`src/rtl/mmu_pkg.sv`:
```
// Shared definitions for the matrix-multiplication column feeder.
package mmu_pkg;

    localparam int DEPTH_W       = 32;
    localparam int COMPUTE_EXTRA = 5;
    localparam int COLLECT_EXTRA = 2;

    typedef enum logic [6:0] {
        ST_IDLE    = 7'b000_0001,
        ST_LOAD_C  = 7'b000_0010,
        ST_LOAD_A  = 7'b000_0100,
        ST_LOAD_B  = 7'b000_1000,
        ST_COMPUTE = 7'b001_0000,
        ST_COLLECT = 7'b010_0000,
        ST_DRAIN   = 7'b100_0000
    } feeder_state_e;

endpackage

```
`src/rtl/pe_column_feeder_if.sv`:
```
// Ready/valid word stream used for the operand input and the result output.
interface pe_column_feeder_if #(
    parameter int DATA_WIDTH = 16
);
    logic                  valid;
    logic                  ready;
    logic [DATA_WIDTH-1:0] data;

    modport master (output valid, output data, input ready);
    modport slave  (input valid, input data, output ready);
endinterface

```
`src/rtl/pe_column_feeder_result_fifo.sv`:
```
// Synchronous FIFO with a first-word-through head; head reads 0 while empty.
module result_fifo #(
    parameter int DATA_WIDTH = 16,
    parameter int DEPTH      = 16,
    localparam int CW        = $clog2(DEPTH + 1)
) (
    input  logic                  clk,
    input  logic                  rst,
    input  logic                  push,
    input  logic [DATA_WIDTH-1:0] push_data,
    input  logic                  pop,
    output logic [DATA_WIDTH-1:0] head,
    output logic                  full,
    output logic                  empty,
    output logic [CW-1:0]         count
);
    localparam int AW = (DEPTH > 1) ? $clog2(DEPTH) : 1;

    logic [DATA_WIDTH-1:0] mem_q [DEPTH];
    logic [DATA_WIDTH-1:0] mem_d [DEPTH];
    logic [AW-1:0]         wr_ptr_q, wr_ptr_d;
    logic [AW-1:0]         rd_ptr_q, rd_ptr_d;
    logic [CW-1:0]         count_q, count_d;
    logic                  push_ok;
    logic                  pop_ok;

    function automatic logic [AW-1:0] next_ptr(input logic [AW-1:0] ptr);
        return (ptr == AW'(DEPTH - 1)) ? '0 : ptr + AW'(1);
    endfunction

    always_comb begin
        full     = (count_q == CW'(DEPTH));
        empty    = (count_q == '0);
        count    = count_q;
        head     = empty ? '0 : mem_q[rd_ptr_q];
        push_ok  = push && !full;
        pop_ok   = pop && !empty;
        mem_d    = mem_q;
        wr_ptr_d = wr_ptr_q;
        rd_ptr_d = rd_ptr_q;
        count_d  = count_q;
        if (push_ok) begin
            mem_d[wr_ptr_q] = push_data;
            wr_ptr_d        = next_ptr(wr_ptr_q);
        end
        if (pop_ok) begin
            rd_ptr_d = next_ptr(rd_ptr_q);
        end
        if (push_ok && !pop_ok) begin
            count_d = count_q + CW'(1);
        end else if (!push_ok && pop_ok) begin
            count_d = count_q - CW'(1);
        end
    end

    always_ff @(posedge clk) begin
        if (rst) begin
            wr_ptr_q <= '0;
            rd_ptr_q <= '0;
            count_q  <= '0;
        end else begin
            wr_ptr_q <= wr_ptr_d;
            rd_ptr_q <= rd_ptr_d;
            count_q  <= count_d;
        end
    end

    always_ff @(posedge clk) begin
        mem_q <= mem_d;
    end

endmodule

```
`src/rtl/pe_column_feeder.sv`:
```
// Column-edge sequencer: streams C, A, B operands into one PE column, waits out
// the compute window, then collects the column's results into an output stream.
module pe_column_feeder
    import mmu_pkg::*;
#(
    parameter int DATA_WIDTH     = 16,
    parameter int ARRAY_SIZE     = 16,
    parameter int PIPELINE_DEPTH = 1,
    parameter int DSP_DEPTH      = 3,
    parameter int MAX_DEPTH      = 8000
) (
    input  logic                  clk,
    input  logic                  rst,
    input  logic                  start,
    input  logic [DEPTH_W-1:0]    matrix_depth,
    output logic                  busy,
    output logic                  done,
    output logic                  err_short,
    pe_column_feeder_if.slave     in_s,
    pe_column_feeder_if.master    out_m,
    output logic                  ap_start,
    output logic                  ap_ctrl,
    output logic [DEPTH_W-1:0]    ap_matrix_depth,
    output logic [DATA_WIDTH-1:0] col_data,
    input  logic                  pe_col_bc,
    input  logic [DATA_WIDTH-1:0] pe_col_data
);
    localparam int CW = $clog2(ARRAY_SIZE + 1);
    localparam logic [DEPTH_W-1:0] C_LAST        = DEPTH_W'(ARRAY_SIZE - 1);
    localparam logic [DEPTH_W-1:0] COLLECT_LAST  = DEPTH_W'(ARRAY_SIZE + COLLECT_EXTRA - 1);
    localparam logic [DEPTH_W-1:0] COMPUTE_FIXED = DEPTH_W'(PIPELINE_DEPTH + DSP_DEPTH + COMPUTE_EXTRA);

    feeder_state_e         state_q, state_d;
    logic [DEPTH_W-1:0]    cnt_q, cnt_d;
    logic [DEPTH_W-1:0]    depth_q, depth_d;
    logic [CW-1:0]         captured_q, captured_d;
    logic [DATA_WIDTH-1:0] col_data_q, col_data_d;
    logic                  ap_ctrl_q, ap_ctrl_d;
    logic                  ap_start_q, ap_start_d;
    logic                  in_ready_q, in_ready_d;
    logic                  busy_q, busy_d;
    logic                  done_q, done_d;
    logic                  err_short_q, err_short_d;
    logic                  hs;
    logic                  fifo_push;
    logic                  fifo_pop;
    logic                  fifo_full;
    logic                  fifo_empty;
    logic [CW-1:0]         fifo_count;
    logic [DATA_WIDTH-1:0] fifo_head;

    always_comb begin
        state_d     = state_q;
        cnt_d       = cnt_q;
        depth_d     = depth_q;
        captured_d  = captured_q;
        busy_d      = busy_q;
        done_d      = 1'b0;
        err_short_d = 1'b0;
        fifo_push   = 1'b0;
        hs          = in_ready_q && in_s.valid;
        ap_ctrl_d   = hs;
        col_data_d  = hs ? in_s.data : col_data_q;

        case (state_q)
            ST_IDLE: begin
                if (start && matrix_depth != '0 && matrix_depth <= DEPTH_W'(MAX_DEPTH)) begin
                    depth_d    = matrix_depth;
                    busy_d     = 1'b1;
                    cnt_d      = '0;
                    captured_d = '0;
                    state_d    = ST_LOAD_C;
                end
            end
            ST_LOAD_C, ST_LOAD_A, ST_LOAD_B: begin
                if (hs) begin
                    if (cnt_q == ((state_q == ST_LOAD_C) ? C_LAST : depth_q - DEPTH_W'(1))) begin
                        cnt_d   = '0;
                        state_d = (state_q == ST_LOAD_C) ? ST_LOAD_A :
                                  (state_q == ST_LOAD_A) ? ST_LOAD_B : ST_COMPUTE;
                    end else begin
                        cnt_d = cnt_q + DEPTH_W'(1);
                    end
                end
            end
            ST_COMPUTE: begin
                // Strobes seen here are B broadcasts, not results.
                if (cnt_q == depth_q + COMPUTE_FIXED - DEPTH_W'(1)) begin
                    cnt_d   = '0;
                    state_d = ST_COLLECT;
                end else begin
                    cnt_d = cnt_q + DEPTH_W'(1);
                end
            end
            ST_COLLECT: begin
                if (pe_col_bc && captured_q != CW'(ARRAY_SIZE) && !fifo_full) begin
                    fifo_push  = 1'b1;
                    captured_d = captured_q + CW'(1);
                end
                if (cnt_q == COLLECT_LAST) begin
                    cnt_d   = '0;
                    state_d = ST_DRAIN;
                end else begin
                    cnt_d = cnt_q + DEPTH_W'(1);
                end
            end
            ST_DRAIN: begin
                if (fifo_count == '0) begin
                    done_d      = 1'b1;
                    err_short_d = (captured_q != CW'(ARRAY_SIZE));
                    busy_d      = 1'b0;
                    state_d     = ST_IDLE;
                end
            end
            default: state_d = ST_IDLE;
        endcase

        in_ready_d = (state_d == ST_LOAD_C) || (state_d == ST_LOAD_A) || (state_d == ST_LOAD_B);
        // Stay high one extra cycle so the last C word's ap_ctrl is covered.
        ap_start_d = (state_d == ST_LOAD_C) || (state_q == ST_LOAD_C && state_d == ST_LOAD_A);
    end

    always_ff @(posedge clk) begin
        if (rst) begin
            state_q     <= ST_IDLE;
            cnt_q       <= '0;
            depth_q     <= '0;
            captured_q  <= '0;
            col_data_q  <= '0;
            ap_ctrl_q   <= 1'b0;
            ap_start_q  <= 1'b0;
            in_ready_q  <= 1'b0;
            busy_q      <= 1'b0;
            done_q      <= 1'b0;
            err_short_q <= 1'b0;
        end else begin
            state_q     <= state_d;
            cnt_q       <= cnt_d;
            depth_q     <= depth_d;
            captured_q  <= captured_d;
            col_data_q  <= col_data_d;
            ap_ctrl_q   <= ap_ctrl_d;
            ap_start_q  <= ap_start_d;
            in_ready_q  <= in_ready_d;
            busy_q      <= busy_d;
            done_q      <= done_d;
            err_short_q <= err_short_d;
        end
    end

    assign fifo_pop = out_m.ready && !fifo_empty;

    result_fifo #(
        .DATA_WIDTH (DATA_WIDTH),
        .DEPTH      (ARRAY_SIZE)
    ) u_result_fifo (
        .clk       (clk),
        .rst       (rst),
        .push      (fifo_push),
        .push_data (pe_col_data),
        .pop       (fifo_pop),
        .head      (fifo_head),
        .full      (fifo_full),
        .empty     (fifo_empty),
        .count     (fifo_count)
    );

    assign in_s.ready      = in_ready_q;
    assign out_m.valid     = !fifo_empty;
    assign out_m.data      = fifo_head;
    assign busy            = busy_q;
    assign done            = done_q;
    assign err_short       = err_short_q;
    assign ap_start        = ap_start_q;
    assign ap_ctrl         = ap_ctrl_q;
    assign ap_matrix_depth = depth_q;
    assign col_data        = col_data_q;

endmodule

```
`src/flat_wrapper.sv`:
```
// flat-port wrapper written by rule: the top's interface ports become plain ports
module pe_column_feeder_flat import mmu_pkg::*;
#(
    parameter int DATA_WIDTH     = 16,
    parameter int ARRAY_SIZE     = 16,
    parameter int PIPELINE_DEPTH = 1,
    parameter int DSP_DEPTH      = 3,
    parameter int MAX_DEPTH      = 8000
)
  (clk, rst, start, matrix_depth, busy, done, err_short, ap_start, ap_ctrl, ap_matrix_depth, col_data, pe_col_bc, pe_col_data, in_s_valid, in_s_data, in_s_ready, out_m_valid, out_m_data, out_m_ready);
  pe_column_feeder_if #(.DATA_WIDTH(DATA_WIDTH)) in_s_i ();
  pe_column_feeder_if #(.DATA_WIDTH(DATA_WIDTH)) out_m_i ();
  input  logic clk;
  input  logic rst;
  input  logic start;
  input  logic [DEPTH_W-1:0] matrix_depth;
  output logic busy;
  output logic done;
  output logic err_short;
  output logic ap_start;
  output logic ap_ctrl;
  output logic [DEPTH_W-1:0] ap_matrix_depth;
  output logic [DATA_WIDTH-1:0] col_data;
  input  logic pe_col_bc;
  input  logic [DATA_WIDTH-1:0] pe_col_data;
  input wire logic [$bits(in_s_i.valid)-1:0] in_s_valid;
  input wire logic [$bits(in_s_i.data)-1:0] in_s_data;
  output wire logic [$bits(in_s_i.ready)-1:0] in_s_ready;
  output wire logic [$bits(out_m_i.valid)-1:0] out_m_valid;
  output wire logic [$bits(out_m_i.data)-1:0] out_m_data;
  input wire logic [$bits(out_m_i.ready)-1:0] out_m_ready;
  assign in_s_i.valid = in_s_valid;
  assign in_s_i.data = in_s_data;
  assign in_s_ready = in_s_i.ready;
  assign out_m_valid = out_m_i.valid;
  assign out_m_data = out_m_i.data;
  assign out_m_i.ready = out_m_ready;
  pe_column_feeder #(.DATA_WIDTH(DATA_WIDTH), .ARRAY_SIZE(ARRAY_SIZE), .PIPELINE_DEPTH(PIPELINE_DEPTH), .DSP_DEPTH(DSP_DEPTH), .MAX_DEPTH(MAX_DEPTH)) u_core (.clk(clk), .rst(rst), .start(start), .matrix_depth(matrix_depth), .busy(busy), .done(done), .err_short(err_short), .in_s(in_s_i), .out_m(out_m_i), .ap_start(ap_start), .ap_ctrl(ap_ctrl), .ap_matrix_depth(ap_matrix_depth), .col_data(col_data), .pe_col_bc(pe_col_bc), .pe_col_data(pe_col_data));
endmodule
```
`config.mk`:
```
export PLATFORM = ihp-sg13g2
export DESIGN_NAME = pe_column_feeder_flat
export DESIGN_NICKNAME = d
export VERILOG_FILES = /design/src/rtl/mmu_pkg.sv /design/src/rtl/pe_column_feeder_if.sv /design/src/rtl/pe_column_feeder_result_fifo.sv /design/src/rtl/pe_column_feeder.sv /design/src/flat_wrapper.sv
export SDC_FILE = /design/constraint.sdc
export NUM_CORES = 1
export LEC_CHECK = 0
export BUFFER_PORTS_ARGS = -buffer_cell sg13g2_buf_2
export CORE_MARGIN = 20
export CORE_UTILIZATION = 45
export CTS_CLUSTER_DIAMETER = 40
export CTS_CLUSTER_SIZE = 7
export DETAILED_ROUTE_END_ITERATION = 12
export MAX_ROUTING_LAYER = Metal4
export PLACE_DENSITY = 0.61
export SYNTH_ARGS = -nofsm -noshare
export SYNTH_HDL_FRONTEND = slang
export SYNTH_SLANG_ARGS = --single-unit
```
`constraint.sdc`:
```
create_clock -name clk -period 5.8 [get_ports clk]
set_clock_uncertainty 0.1 [all_clocks]
set_input_delay 0.87 -clock clk [delete_from_list [all_inputs] [get_ports clk]]
set_output_delay 0.87 -clock clk [all_outputs]
set_load 0.005 [all_outputs]
```
`ihp-sg13g2_excerpts/config.mk`:
```
# Excerpt of ihp-sg13g2/config.mk
# The design's config.mk overrides what is set with ?=.
export DONT_USE_CELLS += \
sg13g2_lgcp_1 \
sg13g2_sighold \
sg13g2_slgcp_1 \
sg13g2_dfrbp_2
export CORE_MARGIN ?= 17.5
export PLACE_DENSITY ?= 0.65
export MIN_ROUTING_LAYER    ?= Metal2
export MAX_ROUTING_LAYER    ?= Metal5
```
`ihp-sg13g2_excerpts/tech.lef`:
```
# Excerpt of ihp-sg13g2/lef/sg13g2_tech.lef
LAYER Metal2
  TYPE ROUTING ;
  DIRECTION VERTICAL ;
  PITCH 0.48 ;
  WIDTH 0.20 ;
END Metal2
LAYER Metal3
  TYPE ROUTING ;
  DIRECTION HORIZONTAL ;
  PITCH 0.42 ;
  WIDTH 0.20 ;
END Metal3
LAYER Metal4
  TYPE ROUTING ;
  DIRECTION VERTICAL ;
  PITCH 0.48 ;
  WIDTH 0.20 ;
END Metal4
LAYER Metal5
  TYPE ROUTING ;
  DIRECTION HORIZONTAL ;
  PITCH 0.42 ;
  WIDTH 0.20 ;
END Metal5
# Excerpt of ihp-sg13g2/lef/sg13g2_stdcell.lef
SITE CoreSite
  CLASS CORE ;
  SIZE 0.48 BY 3.78 ;
END CoreSite
```
`ihp-sg13g2_excerpts/setRC.tcl`:
```
# Excerpt of ihp-sg13g2/setRC.tcl
# Resistance in kohm and capacitance in pF, per um of wire. Final timing uses extracted values instead.
set_layer_rc -layer Metal2 -resistance 2.53519E-03 -capacitance 1.69121E-04
set_layer_rc -layer Metal3 -resistance 1.54329E-03 -capacitance 1.82832E-04
set_layer_rc -layer Metal4 -resistance 6.31424E-04 -capacitance 1.66454E-04
set_layer_rc -layer Metal5 -resistance 6.84051E-04 -capacitance 8.57431E-05
set_wire_rc -signal -resistance 2.07259E-03 -capacitance 1.73072E-04
set_wire_rc -clock -resistance 2.48603E-03 -capacitance 1.44812E-04
```
`ihp-sg13g2_excerpts/cells.lib`:
```
/* Excerpt of the cell library that the flow read, with its values unchanged. Cells: for some kinds
   of gate, the type with the most instances after synthesis (run 1). Some cells of the worst setup
   path after layout (run 1) are included. Delay tables are given for some arcs of that path. Where
   several tables fit an arc's edges, the slowest sets its delay; tables that set no delay on this
   path are left out. Everything else is left out. */
/* ihp-sg13g2/lib/sg13g2_stdcell_typ_1p20V_25C.lib */
library (sg13g2_stdcell_typ_1p20V_25C) {
  delay_model : table_lookup;
  capacitive_load_unit (1,pf);
  leakage_power_unit : "1pW";
  time_unit : "1ns";
  voltage_unit : "1V";
  nom_temperature : 25;
  nom_voltage : 1.2;
  operating_conditions (sg13g2_stdcell_typ_1p20V_25C) {
    process : 1;
    temperature : 25;
    voltage : 1.2;
  }
  lu_table_template (TIMING_DELAY_7x7ds1) {
    variable_1 : input_net_transition;
    variable_2 : total_output_net_capacitance;
  }
  cell (sg13g2_a22oi_1) {
    area : 10.8486;
    pin (Y) {
      direction : "output";
      function : "!((A1*A2)+(B1*B2))";
      timing () {
        related_pin : "B1";
        timing_sense : negative_unate;
        timing_type : combinational;
        when : "(A1 * !A2)";
        cell_rise (TIMING_DELAY_7x7ds1) {
          index_1 ("0.0186, 0.0966, 0.174, 0.3294, 0.6408, 1.263, 2.5074");
          index_2 ("0.001, 0.0234, 0.039, 0.0648, 0.108, 0.18, 0.3");
          values ( \
            "0.0570122, 0.189285, 0.279486, 0.428416, 0.677611, 1.09264, 1.78424", \
            "0.0875936, 0.225227, 0.315707, 0.46484, 0.714441, 1.12967, 1.82213", \
            "0.108453, 0.259634, 0.350844, 0.499918, 0.749359, 1.16515, 1.85599", \
            "0.1374, 0.321113, 0.41991, 0.572738, 0.822456, 1.23777, 1.92887", \
            "0.176961, 0.416226, 0.535882, 0.70812, 0.969771, 1.38781, 2.07851", \
            "0.227735, 0.547114, 0.701041, 0.916426, 1.22169, 1.67299, 2.37297", \
            "0.292571, 0.718108, 0.926576, 1.20906, 1.60081, 2.14383, 2.92616" \
          );
        }
      }
    }
    pin (A1) {
      direction : "input";
      capacitance : 0.00310361;
      rise_capacitance : 0.00308057;
      fall_capacitance : 0.00312665;
    }
    pin (A2) {
      direction : "input";
      capacitance : 0.00309569;
      rise_capacitance : 0.00314706;
      fall_capacitance : 0.00304433;
    }
    pin (B1) {
      direction : "input";
      capacitance : 0.00303787;
      rise_capacitance : 0.00317505;
      fall_capacitance : 0.0029007;
    }
    pin (B2) {
      direction : "input";
      capacitance : 0.00301539;
      rise_capacitance : 0.00307879;
      fall_capacitance : 0.002952;
    }
  }
  cell (sg13g2_buf_1) {
    area : 7.2576;
    cell_leakage_power : 110.317;
    pin (X) {
      direction : "output";
      function : "A";
      timing () {
        related_pin : "A";
        timing_sense : positive_unate;
        timing_type : combinational;
        cell_rise (TIMING_DELAY_7x7ds1) {
          index_1 ("0.0186, 0.0966, 0.174, 0.3294, 0.6408, 1.263, 2.5074");
          index_2 ("0.001, 0.0234, 0.039, 0.0648, 0.108, 0.18, 0.3");
          values ( \
            "0.0497009, 0.115315, 0.158891, 0.230819, 0.350969, 0.551218, 0.884669", \
            "0.0829743, 0.149228, 0.192875, 0.26469, 0.385024, 0.585176, 0.91895", \
            "0.103788, 0.170779, 0.214343, 0.286279, 0.406452, 0.606907, 0.940268", \
            "0.132908, 0.202704, 0.246186, 0.317797, 0.437829, 0.63809, 0.971759", \
            "0.172056, 0.249008, 0.292117, 0.363637, 0.483223, 0.683356, 1.01661", \
            "0.224761, 0.315172, 0.358203, 0.429152, 0.5489, 0.747993, 1.08054", \
            "0.295565, 0.406667, 0.45348, 0.525325, 0.64542, 0.845755, 1.1786" \
          );
        }
      }
    }
    pin (A) {
      direction : "input";
      capacitance : 0.00226339;
      rise_capacitance : 0.00229273;
      fall_capacitance : 0.00223405;
    }
  }
  cell (sg13g2_dfrbpq_1) {
    area : 48.9888;
    cell_leakage_power : 510.516;
    pin (Q) {
      direction : "output";
      function : "IQ";
    }
    pin (CLK) {
      direction : "input";
      capacitance : 0.00276968;
      rise_capacitance : 0.00296935;
      fall_capacitance : 0.00253673;
    }
    pin (D) {
      direction : "input";
      capacitance : 0.00141962;
      rise_capacitance : 0.00140953;
      fall_capacitance : 0.00142972;
    }
    pin (RESET_B) {
      direction : "input";
      capacitance : 0.00508666;
      rise_capacitance : 0.00509659;
      fall_capacitance : 0.00507838;
    }
    ff (IQ,IQN) {
      clear : "RESET_B'";
      clocked_on : "CLK";
      next_state : "D";
    }
  }
  cell (sg13g2_mux2_1) {
    area : 18.144;
    cell_leakage_power : 246.339;
    pin (X) {
      direction : "output";
      function : "(!S*A0)+(S*A1)";
    }
    pin (A0) {
      direction : "input";
      capacitance : 0.00278055;
      rise_capacitance : 0.00282301;
      fall_capacitance : 0.00273808;
    }
    pin (A1) {
      direction : "input";
      capacitance : 0.00288461;
      rise_capacitance : 0.0029269;
      fall_capacitance : 0.00284232;
    }
    pin (S) {
      direction : "input";
      capacitance : 0.00505031;
      rise_capacitance : 0.00509659;
      fall_capacitance : 0.00500403;
    }
  }
  cell (sg13g2_nand2_1) {
    area : 7.2576;
    cell_leakage_power : 81.2456;
    pin (Y) {
      direction : "output";
      function : "!(A*B)";
    }
    pin (A) {
      direction : "input";
      capacitance : 0.00288593;
      rise_capacitance : 0.00292764;
      fall_capacitance : 0.00284422;
    }
    pin (B) {
      direction : "input";
      capacitance : 0.00297812;
      rise_capacitance : 0.00309603;
      fall_capacitance : 0.0028602;
    }
  }
}
```
Use of the excerpt's cells after synthesis (run 1)
- instances and area (cell ; number ; area of all instances (µm²)):
    dfrbpq_1 ; 367 ; 17978.9
    mux2_1 ; 281 ; 5098.5
    buf_1 ; 116 ; 841.9
    nand2_1 ; 95 ; 689.5
    a22oi_1 ; 11 ; 119.3
    types not in the excerpt (37) ; 915 ; 12276.2
    all cells ; 1785 ; 37004.3

Cell delays on the worst setup path of the routed design (run 1)
Extracted parasitics: loads include the wires, and delays are computed at the effective capacitance, not at the whole load.
- path kind: reg2reg
- clock arrival at the launching flip-flop: 0.3389 ns
- arc by arc (cell ; timing arc ; edges ; input wire delay (ns) ; slew at the input (ns) ; load (pF) ; cell delay (ns) ; output arrival (ns)):
    dfrbpq_1 ; CLK -> Q ; rise -> rise ; 0.0000 ; 0.0212 ; 0.0197 ; 0.2119 ; 0.5508
    buf_1 ; A -> X ; rise -> rise ; 0.0002 ; 0.0874 ; 0.0435 ; 0.2008 ; 0.7518
    nand4_1 ; C -> Y ; rise -> fall ; 0.0005 ; 0.1821 ; 0.0423 ; 0.4646 ; 1.2169
    nor4_2 ; C -> Y ; fall -> rise ; 0.0017 ; 0.4804 ; 0.0322 ; 0.4003 ; 1.6189
    and4_1 ; C -> X ; rise -> rise ; 0.0008 ; 0.3611 ; 0.0189 ; 0.2951 ; 1.9149
    nand3_1 ; C -> Y ; rise -> fall ; 0.0001 ; 0.1040 ; 0.0073 ; 0.1243 ; 2.0393
    mux2_1 ; S -> X ; fall -> rise ; 0.0001 ; 0.0984 ; 0.0062 ; 0.1655 ; 2.2049
    nand4_1 ; C -> Y ; rise -> fall ; 0.0001 ; 0.0437 ; 0.0274 ; 0.2977 ; 2.5027
    o21ai_1 ; A2 -> Y ; fall -> rise ; 0.0011 ; 0.3212 ; 0.0186 ; 0.3031 ; 2.8069
    nand3_1 ; C -> Y ; rise -> fall ; 0.0002 ; 0.2537 ; 0.0034 ; 0.1293 ; 2.9364
    a22oi_1 ; B1 -> Y ; fall -> rise ; 0.0000 ; 0.0832 ; 0.0696 ; 0.4837 ; 3.4201
    buf_1 ; A -> X ; rise -> rise ; 0.0046 ; 0.5973 ; 0.0620 ; 0.3486 ; 3.7733
    nor2_2 ; A -> Y ; rise -> fall ; 0.0017 ; 0.2580 ; 0.0034 ; 0.0808 ; 3.8557
- arrival time: 3.8557 ns
- data required time: 5.9037 ns
- slack: 2.0480 ns

==> results of run 1 <==
## final timing paths
kind	startpoint	end	slack, ns	depth (start not counted)
max reg2reg	u_core.ap_matrix_depth[5]$_SDFFE_PP0P_	u_core.cnt_q[29]$_SDFFE_PP0P_	2.05	12
min reg2reg	u_core.col_data[7]$_SDFFE_PP0P_	u_core.col_data[7]$_SDFFE_PP0P_	0.19	2
max	u_core.ap_matrix_depth[5]$_SDFFE_PP0P_	u_core.cnt_q[29]$_SDFFE_PP0P_	2.05	12
min	u_core.col_data[7]$_SDFFE_PP0P_	u_core.col_data[7]$_SDFFE_PP0P_	0.19	2
## cells in the final DEF (no fill, tap or decap), types with 29 or more instances in the layout
cell type        count
sg13g2_nor2_1       70
sg13g2_buf_2       141
sg13g2_nor4_1       34
sg13g2_xnor2_1      70
sg13g2_o21ai_1      39
sg13g2_inv_1        57
sg13g2_buf_16      114
sg13g2_mux4_1       80
sg13g2_nor2_2       29
sg13g2_nand2_1      95
sg13g2_and2_1       66
sg13g2_nand4_1      38
sg13g2_xor2_1       32
sg13g2_a21oi_1      51
sg13g2_dfrbpq_1    367
sg13g2_nor3_1       46
sg13g2_tiehi       367
sg13g2_buf_1       160
sg13g2_nand3_1      50
sg13g2_mux2_1      281
## routing by layer
| layer | part of all wire | GRT usage |
|---|---|---|
| Metal5 | 0 | - |
| Metal3 | 0.42 | 0.138 |
| Metal4 | 0.016 | 0.00203 |
| Metal2 | 0.56 | 0.228 |
## flip-flops by register name, indices dropped and copies added (netlist names), 4 cells and up
register	flops
u_core.u_result_fifo.wr_ptr_q	4
u_core.u_result_fifo.count	5
u_core.captured_q	5
u_core.u_result_fifo.mem_q	256
u_core.col_data	16
u_core.state_q	7
u_core.u_result_fifo.rd_ptr_q	4
u_core.ap_matrix_depth	32
u_core.cnt_q	32
## cell usage after synthesis (all sizes together), types with 15 or more instances
master and n:
xor2 32, dfrbpq 367, a21oi 54, inv 43, nor3 50, mux4 80, mux2 281, nand4 38
and4 15, nand3 50, and2 66, nand2b 26, o21ai 39, nor4 45, buf 224, nand3b 16
xnor2 70, nor2 99, or4 17, nand2 95
## power by group through the flow
stage               clock network, mW  registers, mW  logic, mW
floorplan                           0           3.46      0.129
global placement                    0           3.46      0.167
detailed placement                  0           3.46      0.168
CTS                              4.24           3.44      0.169
global route                     4.36           3.44      0.188
finish                           4.21           3.44      0.170
## worst max-delay path, stage by stage, from the launching register on
cell and delay, ns:
sg13g2_dfrbpq_1 0.21, sg13g2_buf_1 0.20, sg13g2_nand4_1 0.46, sg13g2_nor4_2 0.40, sg13g2_and4_1 0.30, sg13g2_nand3_1 0.12, sg13g2_mux2_1 0.17, sg13g2_nand4_1 0.30
sg13g2_o21ai_1 0.30, sg13g2_nand3_1 0.13, sg13g2_a22oi_1 0.48, sg13g2_buf_1 0.35, sg13g2_nor2_2 0.08
## logic make-up (layout without fill, tap and decap cells)
kind of cell	count (synthesis)	count (layout)
DFF	367	367
other	1	367
AOI/OAI and AO/OA	124	124
muxes	361	361
xor gates and xnor gates	102	102
buffers and inverters	267	518
and+or+nand+nor	563	563
## cell type report
| type | count | area [µm²] |
|---|---|---|
| fill | 4126 | 35700 |
| clock buffer | 131 | 5570 |
| multi-input combinational | 1150 | 16300 |
| clock inverter | 43 | 299 |
| sequential | 367 | 18000 |
| timing repair buffer | 301 | 2440 |
| inverter | 43 | 247 |
| tie | 367 | 2660 |
## metrics by stage
stage	hold slack (ns)	setup WS, ns	util
floorplan	0.185	3.20	-
global placement	0.183	2.18	0.488
detailed placement	0.189	2.09	0.488
CTS	0.195	2.11	0.561
global route	0.211	1.73	0.561
finish	0.192	2.05	0.561
==> impl.org, run 1 <==
** Route
- For this block, the routed nets add up to 73600 µm of wire.
- Antenna-violating nets left :: 0
- Wire length per cell after detailed routing :: 30.7 µm
- WL Metal2 :: 41400 µm
- Mean number of vias per cell :: 5.95
- For this run, design rule violations remaining after detail routing come to 0.
- In the detailed route, the total length drawn on Metal4 is 1200 µm.
- Wire length on Metal3 :: 31100 µm
- Number of design-rule violations left by the first detailed-router iteration :: 741
- Via count :: 14300
- Number of optimization iterations in the first detailed-route pass :: 4

** Die
- Width of the die :: 327 µm
- Tap insertion was completed with 0 tapcells.
- For this configuration, the core starts out at a cell density of 0.455.
- Floorplan core area :: 81200 µm²
- Die Span Y :: 327 µm
- The die covers 107000 µm².
- The floorplan has 75 rows.
- 141 I/O pins were placed.

** Placement
- HPWL after detailed placement :: 56200 µm
- Buffers placed on the I/O ports in this run total 140.
- Number of placed instances, taps included :: 2228
- At the end of routability-driven placement, the weighted congestion stood at 0.641.
- The placed instances occupy a cell area of 39700 µm².

** Power
- Static leakage power :: 2570 nW
- The internal power of the cells totals 6.60 mW.
- Clock network fraction of total power :: 0.538
- VDD sags by at most 11000 µV.
- Summed over all nets, the switching power comes to 1.21 mW.
- Fraction of power consumed by combinational cells :: 0.022
- For this design the ratio of total power to cell area is 172 nW/µm².
- Share of total power consumed by net switching :: 0.155
- The design draws 7.81 mW.
- Part of the power in registers :: 0.440

** Timing
- Setup violations remaining at the end of the flow were counted as 0.
- Pins over their fanout limit :: 1
- Dividing the final minimum period by the clock period gives 0.647.
- Setup total negative slack on the finished layout was measured at 0 ns.
- For this run, the top clock speed supported by timing is 267 MHz.
- Number of max-slew violations in the final report :: 0
- Headroom to the max-slew limit came out at 0.357.
- Subtracting the final worst setup slack from the clock period gives 3.75 ns.
- Count of final hold-check violations :: 0
- At the pin with the least slew margin, the transition time is 1.61 ns.
- Unrepaired setup endpoints after global routing :: no

** Setup path
- Type of the worst setup path :: reg2reg
- Biggest fanout along the worst timing path :: 8
- For the worst setup path, the data required time is 5.90 ns.
- Data arrives at the worst endpoint at 3.86 ns.
- The worst setup path is launched from a register.
- The worst setup path is captured at a register.

** Logic synthesis
- Of the total synthesized cell area, the portion taken by AND, OR, NAND and NOR gates is 0.148.
- Of the total synthesized cell area, the portion taken by XOR and XNOR cells is 0.0400.
- Dominant combinational cell family by area after synthesis :: multiplexers
- The cell area that synthesis handed to floorplanning was 37000 µm².
- The share of synthesized area in the top cell type comes to 0.486.
- The fraction of the mapped netlist area in compound gates came to 0.0337.
- Dividing the synthesized area by the synthesized cell count gives 20.7 µm².
- The synthesized netlist contains 42 unique library cells.
- sg13g2_dfrbpq_1 takes more of the synthesized area than any other cell.
- Cell count after synthesis :: 1785
- Synth warn :: 1
- In this run, synthesis produced a sequential element count of 367.
- Main synth FF type :: sg13g2_dfrbpq_1
- Post-synthesis sequential area ratio :: 0.486
- Leading post-synthesis cells by cell area :: sg13g2_dfrbpq_1, sg13g2_mux2_1, sg13g2_mux4_1
- Of the post-synthesis cell area, the part taken by muxes is 0.220.

** Clocking
- Number of sinks handled by clock tree synthesis :: 367
- TritonCTS clock tree :: done
- The clock passes through at most 3 buffers.
- After clock tree synthesis, the clock-pin slew on the worst setup and hold paths is 0.02 ns.
- Counting the buffers created by CTS gives 100.
- After clock tree synthesis, the repair step resized 0 gates.
- Post-CTS setup-driven buffer insertion count :: 0
- The clock reaches the later pin of the worst-skew pair after 0.34 ns.
- Clock root buffer master :: sg13g2_buf_16
- Buffers inserted to repair hold after CTS numbered 0.
- In this run the number of H-tree levels came out at 4.

** Global route
- Entering global routing, the biggest net connects 17 pins.
- Wire length of the first global-routing pass :: 111000 µm
- Via count of the first global-routing pass :: 15300
- The initial antenna violation count came to 0.
- For this run, the total global-route usage over all layers was measured as 0.124.
- After global routing the overflow that remains totals 0.

** Final layout
- 0 antenna diodes ended up in the layout.
- Final Non-Filler Cells :: 2402
- With fillers left out, the area of the finished cells amounts to 45500 µm².
- Share of final-layout standard cells stronger than drive strength 1 :: 0.147
- Relative area change from synthesis to final layout :: 23.1%
- Layout Nets :: 2400

** Status
- Violated checks :: fanout limit
- Outcome :: finished with violations

** Hold path
- Hold crit path type :: reg2reg

** Job
- Max_cap viols :: 0
(Power assumes the default switching activity.)
==> run 2, diff against run 1 <==
clock period = 3.6 ns   (was 5.8 ns; I/O delays follow)
==> run 2 against run 1 <==
Against the previous run: the run still ends with fanout limit unresolved; cell area hardly changed; non-clock buffer count is 18 higher; via count is 1.7% higher; count of clock-buffer cells in the layout decreased by 4; combinational power grew 64%; die area stayed put; global-route usage about the same; highest routed layer unchanged; largest cell class unchanged; core utilization about the same; sequential cell count stayed put.
==> impl.org, run 2 (same netlist as run 1, synthesis figures left out) <==
** Status
- The flow ran to the end, but the final reports show violations.
- Violated checks :: fanout limit

** Global route
- The first global-routing pass estimated 112000 µm of wire.
- Metal4 routing resource usage after global routing :: 0.00231
- Antenna violations before repair :: 0
- In the global route stage, Metal2 resource usage came out at 0.228.
- The number of global-route vias before repair was 15200.
- After global routing the overflow that remains totals 0.
- Pin count of the biggest net entering global routing :: 17
- Metal3 track demand over resource in global routing :: 0.139
- Global-route layer with the greatest usage :: Metal2
- Global-route usage over all layers :: 0.124

** Setup path
- For the worst setup path, the data arrival time is 3.26 ns.
- STA classifies the critical path endpoint as a register.
- CP required :: 3.70 ns
- Type of the worst setup path :: reg2reg
- The worst setup path is launched from a register.
- Biggest fanout along the worst timing path :: 8

** Route
- Post-route DRC violation count :: 0
- Via count :: 14500
- Dividing the detail-routed wire length by the instance count gives 30.9 µm.
- In the detailed route, the total length drawn on Metal3 is 31800 µm.
- The routed design uses 2050 µm of Metal4 wire.
- Antenna-violating nets left :: 0
- Mean number of vias per cell :: 6.01
- Number of design-rule violations left by the first detailed-router iteration :: 683
- WL Metal2 :: 40800 µm
- The routed design has 74600 µm of wire.
- Number of optimization iterations in the first detailed-route pass :: 4

** Placement
- Buffers on Ports :: 140
- Detailed placement ended at an HPWL of 57200 µm.
- Number of placed instances, taps included :: 2246
- At the end of routability-driven placement, the weighted congestion stood at 0.632.

** Power
- Cell internal power was estimated by the tool at 10.5 mW.
- Fraction of power consumed by combinational cells :: 0.022
- Part of the power in registers :: 0.445
- Clock network fraction of total power :: 0.533
- Worst vdd ir :: 9500 µV
- The analysis attributes to cell leakage a power of 2550 nW.
- In this run the power spent charging and discharging nets is 1.93 mW.
- Power Density :: 273 nW/µm²
- Share of total power consumed by net switching :: 0.155

** Timing
- Final setup violation count :: 0
- Max-Slew Margin vs Limit :: 0.730
- The tightest hold path in the finished design has a slack of 0.184 ns.
- Dividing the final minimum period by the clock period gives 0.879.
- FMAX :: 316 MHz
- Fin Setup TNS :: 0 ns
- The number of max-fanout violations in the final report is 1.
- Final min period :: 3.16 ns
- The total count of hold-check failures in the final report was 0.
- The final count of pins violating max slew came to 0.
- Setup repair after global routing left no endpoint under its margin.
- At the pin with the least slew margin, the transition time is 0.677 ns.

** Final layout
- Number of diodes :: 0
- Ranked by flip-flop count, first place goes to u_core.u_result_fifo.mem_q.
- Fill cell total of the finished layout :: 4194
- Sequential cell area :: 18000 µm²
- Relative area change from synthesis to final layout :: 23.2%
- Final Non-Filler Cells :: 2417
- In the final design database the tool counted 2417 nets.
- Commonest cells after routing, fill and taps aside :: sg13g2_dfrbpq_1, sg13g2_tiehi, sg13g2_mux2_1
- Of the cells placed in the final design, the portion with a size suffix greater than 1 is 0.146.
- In the final layout, the multi-input gates occupy 16300 µm².
- Final Core Density :: 0.561
- Flip-flop count of the largest register after layout :: 256

** Die
- The total area inside the core boundary comes to 81200 µm².
- The design received a total of 0 well taps at floorplan.
- Pin placement for this block handled 141 I/O pins.
- Row count :: 75
- Die area :: 107000 µm²
- For this configuration, the core starts out at a cell density of 0.455.
- The die is 327 µm tall.
- In this run the horizontal extent of the chip is 327 µm.

** Clocking
- Number of buffers added by the clock tree synthesis step :: 99
- Clock insertion delay at the later pin of the skew report :: 0.33 ns
- Clock root buffer master :: sg13g2_buf_16
- Clock transition at path regs :: 0.02 ns
- Post-CTS setup-driven buffer insertion count :: 0
- Number of sinks handled by clock tree synthesis :: 367
- H-Tree Depth :: 4
- Count of hold buffers inserted by post-cts repair :: 0
- In this run, post-CTS repair resized a total of 0 instances.
- TritonCTS clock tree :: done
- Buffer levels on the longest clock path :: 3

** Hold path
- Hold crit path type :: reg2reg

** Job
- Max-cap violations in this run came to 0.
[run 2: layout make-up]
| type | instances | share of cell area |
|---|---|---|
| Timing Repair Buffer | 319 | 0.0568 |
| Inverter | 43 | 0.00541 |
| Clock inverter | 44 | 0.00645 |
| Tie cell | 367 | 0.0584 |
| Multi-Input combinational cell | 1150 | 0.359 |
| Sequential cell | 367 | 0.394 |
| Clock buffer | 127 | 0.120 |
[run 2: worst max-delay path, stage by stage (launching register included)]
cell and delay, ns:
sg13g2_dfrbpq_1 0.27, sg13g2_or4_1 0.27, sg13g2_nor3_1 0.49, sg13g2_nand4_1 0.35, sg13g2_o21ai_1 0.26, sg13g2_and4_1 0.20
sg13g2_a21o_1 0.12, sg13g2_or2_1 0.08, sg13g2_nand4_1 0.24, sg13g2_a22oi_1 0.15, sg13g2_buf_2 0.18, sg13g2_buf_1 0.25
sg13g2_nor2_2 0.08
[run 2: metrics by stage]
stage | worst slack [ns] | cell area (µm²) | power, mW
floorplan | 1.33 | 39700 | 5.78
global placement | 0.411 | 39800 | 5.85
detailed placement | 0.325 | 39800 | 5.85
CTS | 0.456 | 45600 | 12.5
global route | 0.203 | 45600 | 12.7
finish | 0.436 | 45600 | 12.5
[run 2: worst paths after layout]
| kind | startpoint | endpoint | slack, ns | cells after the start |
|---|---|---|---|---|
| hold reg to reg | u_core.ap_matrix_depth[24]$_SDFFE_PP0P_ | u_core.ap_matrix_depth[24]$_SDFFE_PP0P_ | 0.18 | 1 |
| setup / recovery | u_core.ap_matrix_depth[7]$_SDFFE_PP0P_ | u_core.cnt_q[15]$_SDFFE_PP0P_ | 0.44 | 12 |
| setup reg to reg | u_core.ap_matrix_depth[7]$_SDFFE_PP0P_ | u_core.cnt_q[15]$_SDFFE_PP0P_ | 0.44 | 12 |
| hold / removal | u_core.ap_matrix_depth[24]$_SDFFE_PP0P_ | u_core.ap_matrix_depth[24]$_SDFFE_PP0P_ | 0.18 | 1 |
[run 2: power by group through the flow]
stage                     Sequential [mW]  Clock, mW  Combinational [mW]
after floorplan                      5.58          0               0.208
after global placement               5.58          0               0.270
after detailed placement             5.58          0               0.272
after CTS                            5.54       6.69               0.273
after global routing                 5.54       6.88               0.304
final                                5.54       6.64               0.278
[run 2: layer usage]
layer	part of all wire	vias to the layer above
Metal5	0	-
Metal4	0.027	0
Metal3	0.43	318
Metal2	0.55	6725
Metal1	-	7491
==> run 3, diff against run 2 <==
==> constraint.sdc (replaced) <==
create_clock -name clk -period 3.6 [get_ports clk]
set_clock_uncertainty 0.1 [all_clocks]
set_input_delay 0.54 -clock clk [delete_from_list [all_inputs] [get_ports clk]]
set_output_delay 0.54 -clock clk [all_outputs]
set_load 0.05 [all_outputs]
==> run 3 against run 2 <==
Against the previous run: the run still ends with fanout limit unresolved; worst hold slack gained 0.0019 ns; register-to-register slack about the same; sequential cell count unchanged; cell area is 0.33% higher; global-route usage rose by 0.19 points; core utilization increased by 0.19 points; count of clock-buffer cells in the layout up 3; combinational power up 2%; setup slack gained 0.0069 ns; cell count unchanged; largest power group unchanged.
==> impl.org, run 3 (same netlist as run 1, synthesis figures left out) <==
** Status
- The flow ran to the end, but the final reports show violations.
- Violated checks :: fanout limit

** Die
- Width of the die :: 327 µm
- The floorplan has 75 rows.
- Starting density of the core :: 0.455
- Floorplan core area :: 81200 µm²
- The die is 327 µm tall.
- For this design the top-level I/O count stands at 141.
- Die area :: 107000 µm²
- Tap cell instance count :: 0

** Clocking
- Count of hold buffers inserted by post-cts repair :: 0
- TritonCTS built the clock tree.
- Clock latency on the worst-skew pair, taken at its later pin, is 0.34 ns.
- After clock tree synthesis, the clock-pin slew on the worst setup and hold paths is 0.02 ns.
- Clock root buffer master :: sg13g2_buf_16
- Post_cts resized :: 0
- Post-CTS setup-driven buffer insertion count :: 0
- Buffer levels on the longest clock path :: 3
- Counting the buffers created by CTS gives 100.
- H-Tree Depth :: 4
- Number of sinks handled by clock tree synthesis :: 367

** Timing
- Post-layout worst setup margin :: 0.443 ns
- The final count of pins violating max slew is 0.
- Pins over their fanout limit :: 1
- Final setup violation count :: 0
- Setup repair after global routing left no endpoint under its margin.
- Final min period :: 3.16 ns
- Of the available clock period, the critical path in the final layout requires 0.877.
- Transition at the pin with the smallest max-transition slack :: 0.715 ns
- Max-Slew Margin vs Limit :: 0.715
- FMAX :: 317 MHz
- The total count of hold-check failures in the final report came to 0.
- Setup total negative slack on the finished layout was measured at 0 ns.

** Global route
- In the global route stage, Metal4 resource usage came out at 0.00123.
- In the global route stage, overall resource usage came out at 0.126.
- For this run the aggregate overflow at the end of global routing stands at 0.
- Global-route layer with the greatest usage :: Metal2
- Metal3 track demand over resource in global routing :: 0.141
- Metal2 track demand over resource :: 0.232
- Antenna violations before repair :: 0
- The first global-routing pass estimated 113000 µm of wire.
- The number of global-route vias before repair was 15300.
- Entering global routing, the biggest net connects 17 pins.

** Hold path
- The worst hold path begins at u_core.ap_matrix_depth[21]$_SDFFE_PP0P_.
- Along the worst hold path, the cell count comes to 1.
- Hold crit path type :: reg2reg

** Setup path
- CP required :: 3.70 ns
- Along the worst path, the maximum fanout reaches 8.
- The worst setup path is of the reg2reg kind.
- In this run the critical register-to-register path is launched from u_core.ap_matrix_depth[9]$_SDFFE_PP0P_.
- R2R cell count :: 13
- WP data arrival :: 3.26 ns
- STA classifies the critical path endpoint as a register.
- The critical path starts at u_core.ap_matrix_depth[9]$_SDFFE_PP0P_.
- Critical Path Start Type :: register

** Placement
- At the placement stage, the worst setup path has a slack of 0.329 ns.
- In this run, placement finished with an instance count of 2244.
- Summed over all nets, the half-perimeter wirelength after detailed placement is 57500 µm.
- Final estimated routing congestion in global placement :: 0.631
- Input and output buffers added on the ports amount to 140.

** Final layout
- Leaving out fill and tap cells, the most frequent cells in the layout are sg13g2_dfrbpq_1, sg13g2_tiehi, sg13g2_mux2_1.
- In the final layout, the share of cells above drive strength 1 is 0.152.
- After the last flow step, the layout net total stands at 2416.
- The repair_antennas step left the layout with diodes totalling 0.
- From synthesis to final layout, the design area changed by 23.6%.
- Register containing the most flip-flops in the final layout :: u_core.u_result_fifo.mem_q
- Final Non-Filler Cells :: 2417
- The register with the most flip-flops in the layout has 256 of them.

** Route
- Via count :: 14300
- After detailed routing, the average wire length per cell comes to 31.0 µm.
- Number of design-rule violations left by the first detailed-router iteration :: 701
- The routed design has 74900 µm of wire.
- Number of optimization iterations in the first detailed-route pass :: 5
- After detailed routing, the number of vias per cell comes to 5.92.
- Post-route DRC violation count :: 0
- The count of nets left with antenna violations once routing finished came out at 0.

** Power
- Dividing total power by cell area gives a power density of 276 nW/µm².
- Summed over all nets, the switching power comes to 1.98 mW.
- The share of total power dissipated in combinational logic is 0.022.
- Cell internal power was estimated by the tool at 10.7 mW.
- Part of the power in registers :: 0.438
- Of the total power, the share spent switching nets is 0.156.
- In this run the static leakage power is 2550 nW.
- Clock network fraction of total power :: 0.539
- VDD sags by at most 4250 µV.

** Job
- The tool flagged a number of max-cap violations equal to 0.
[run 3: cell types whose count changed in the layout (fill, tap and decap cells not counted)]
| cell | before | now |
|---|---|---|
| sg13g2_buf_1 | 172 | 164 |
| sg13g2_inv_1 | 60 | 52 |
| sg13g2_buf_2 | 146 | 153 |
| sg13g2_inv_4 | 5 | 10 |
| sg13g2_buf_16 | 113 | 116 |
| sg13g2_inv_2 | 22 | 24 |
| sg13g2_buf_4 | 1 | 0 |
[run 3: power groups by stage]
| stage | clock network, mW | registers (mW) | logic [mW] |
|---|---|---|---|
| 2_1_floorplan | 0 | 5.58 | 0.213 |
| 3_3_place_gp | 0 | 5.58 | 0.277 |
| 3_5_place_dp | 0 | 5.58 | 0.279 |
| 4_1_cts | 6.86 | 5.54 | 0.280 |
| 5_1_grt | 7.05 | 5.54 | 0.312 |
| 6_report | 6.82 | 5.54 | 0.284 |
[run 3: per-stage QoR]
stage / cell area [µm²] / util / total power, mW / hold slack (ns)
2_1_floorplan: 39700 / - / 5.79 / 0.196
3_5_place_dp: 39800 / 0.490 / 5.86 / 0.189
4_1_cts: 45700 / 0.563 / 12.7 / 0.196
3_3_place_gp: 39800 / 0.490 / 5.86 / 0.184
5_1_grt: 45700 / 0.563 / 12.9 / 0.175
6_report: 45700 / 0.563 / 12.6 / 0.185
[run 3: final timing paths]
check                                            end  slack (ns)
max                    u_core.cnt_q[29]$_SDFFE_PP0P_        0.44
min          u_core.ap_matrix_depth[21]$_SDFFE_PP0P_        0.19
max reg2reg            u_core.cnt_q[29]$_SDFFE_PP0P_        0.44
min reg2reg  u_core.ap_matrix_depth[21]$_SDFFE_PP0P_        0.19
[run 3: area by class of cell]
type | instances | area (µm²)
fill | 4168 | 35500
sequential | 367 | 18000
multi-input combinational | 1150 | 16300
clock buffer | 130 | 5590
tie | 367 | 2660
timing repair buffer | 317 | 2580
clock inverter | 43 | 319
inverter | 43 | 247
[run 3: worst max-delay path: stages, from the launching register on]
cell and delay (ns):
sg13g2_dfrbpq_1 0.23, sg13g2_buf_1 0.14, sg13g2_or4_1 0.22, sg13g2_nor3_1 0.49
sg13g2_nand4_1 0.35, sg13g2_o21ai_1 0.14, sg13g2_and3_1 0.15, sg13g2_a221oi_1 0.11
sg13g2_nor4_2 0.18, sg13g2_nand4_1 0.25, sg13g2_a22oi_1 0.15, sg13g2_buf_2 0.17
sg13g2_buf_1 0.26, sg13g2_nor2_2 0.08
[run 3: metal layers]
layer,part of all wire,vias to the layer above,wire length (µm)
Metal1,-,7476,-
Metal2,0.55,6571,41400
Metal3,0.42,258,31600
Metal4,0.025,0,1900
Metal5,0,-,0
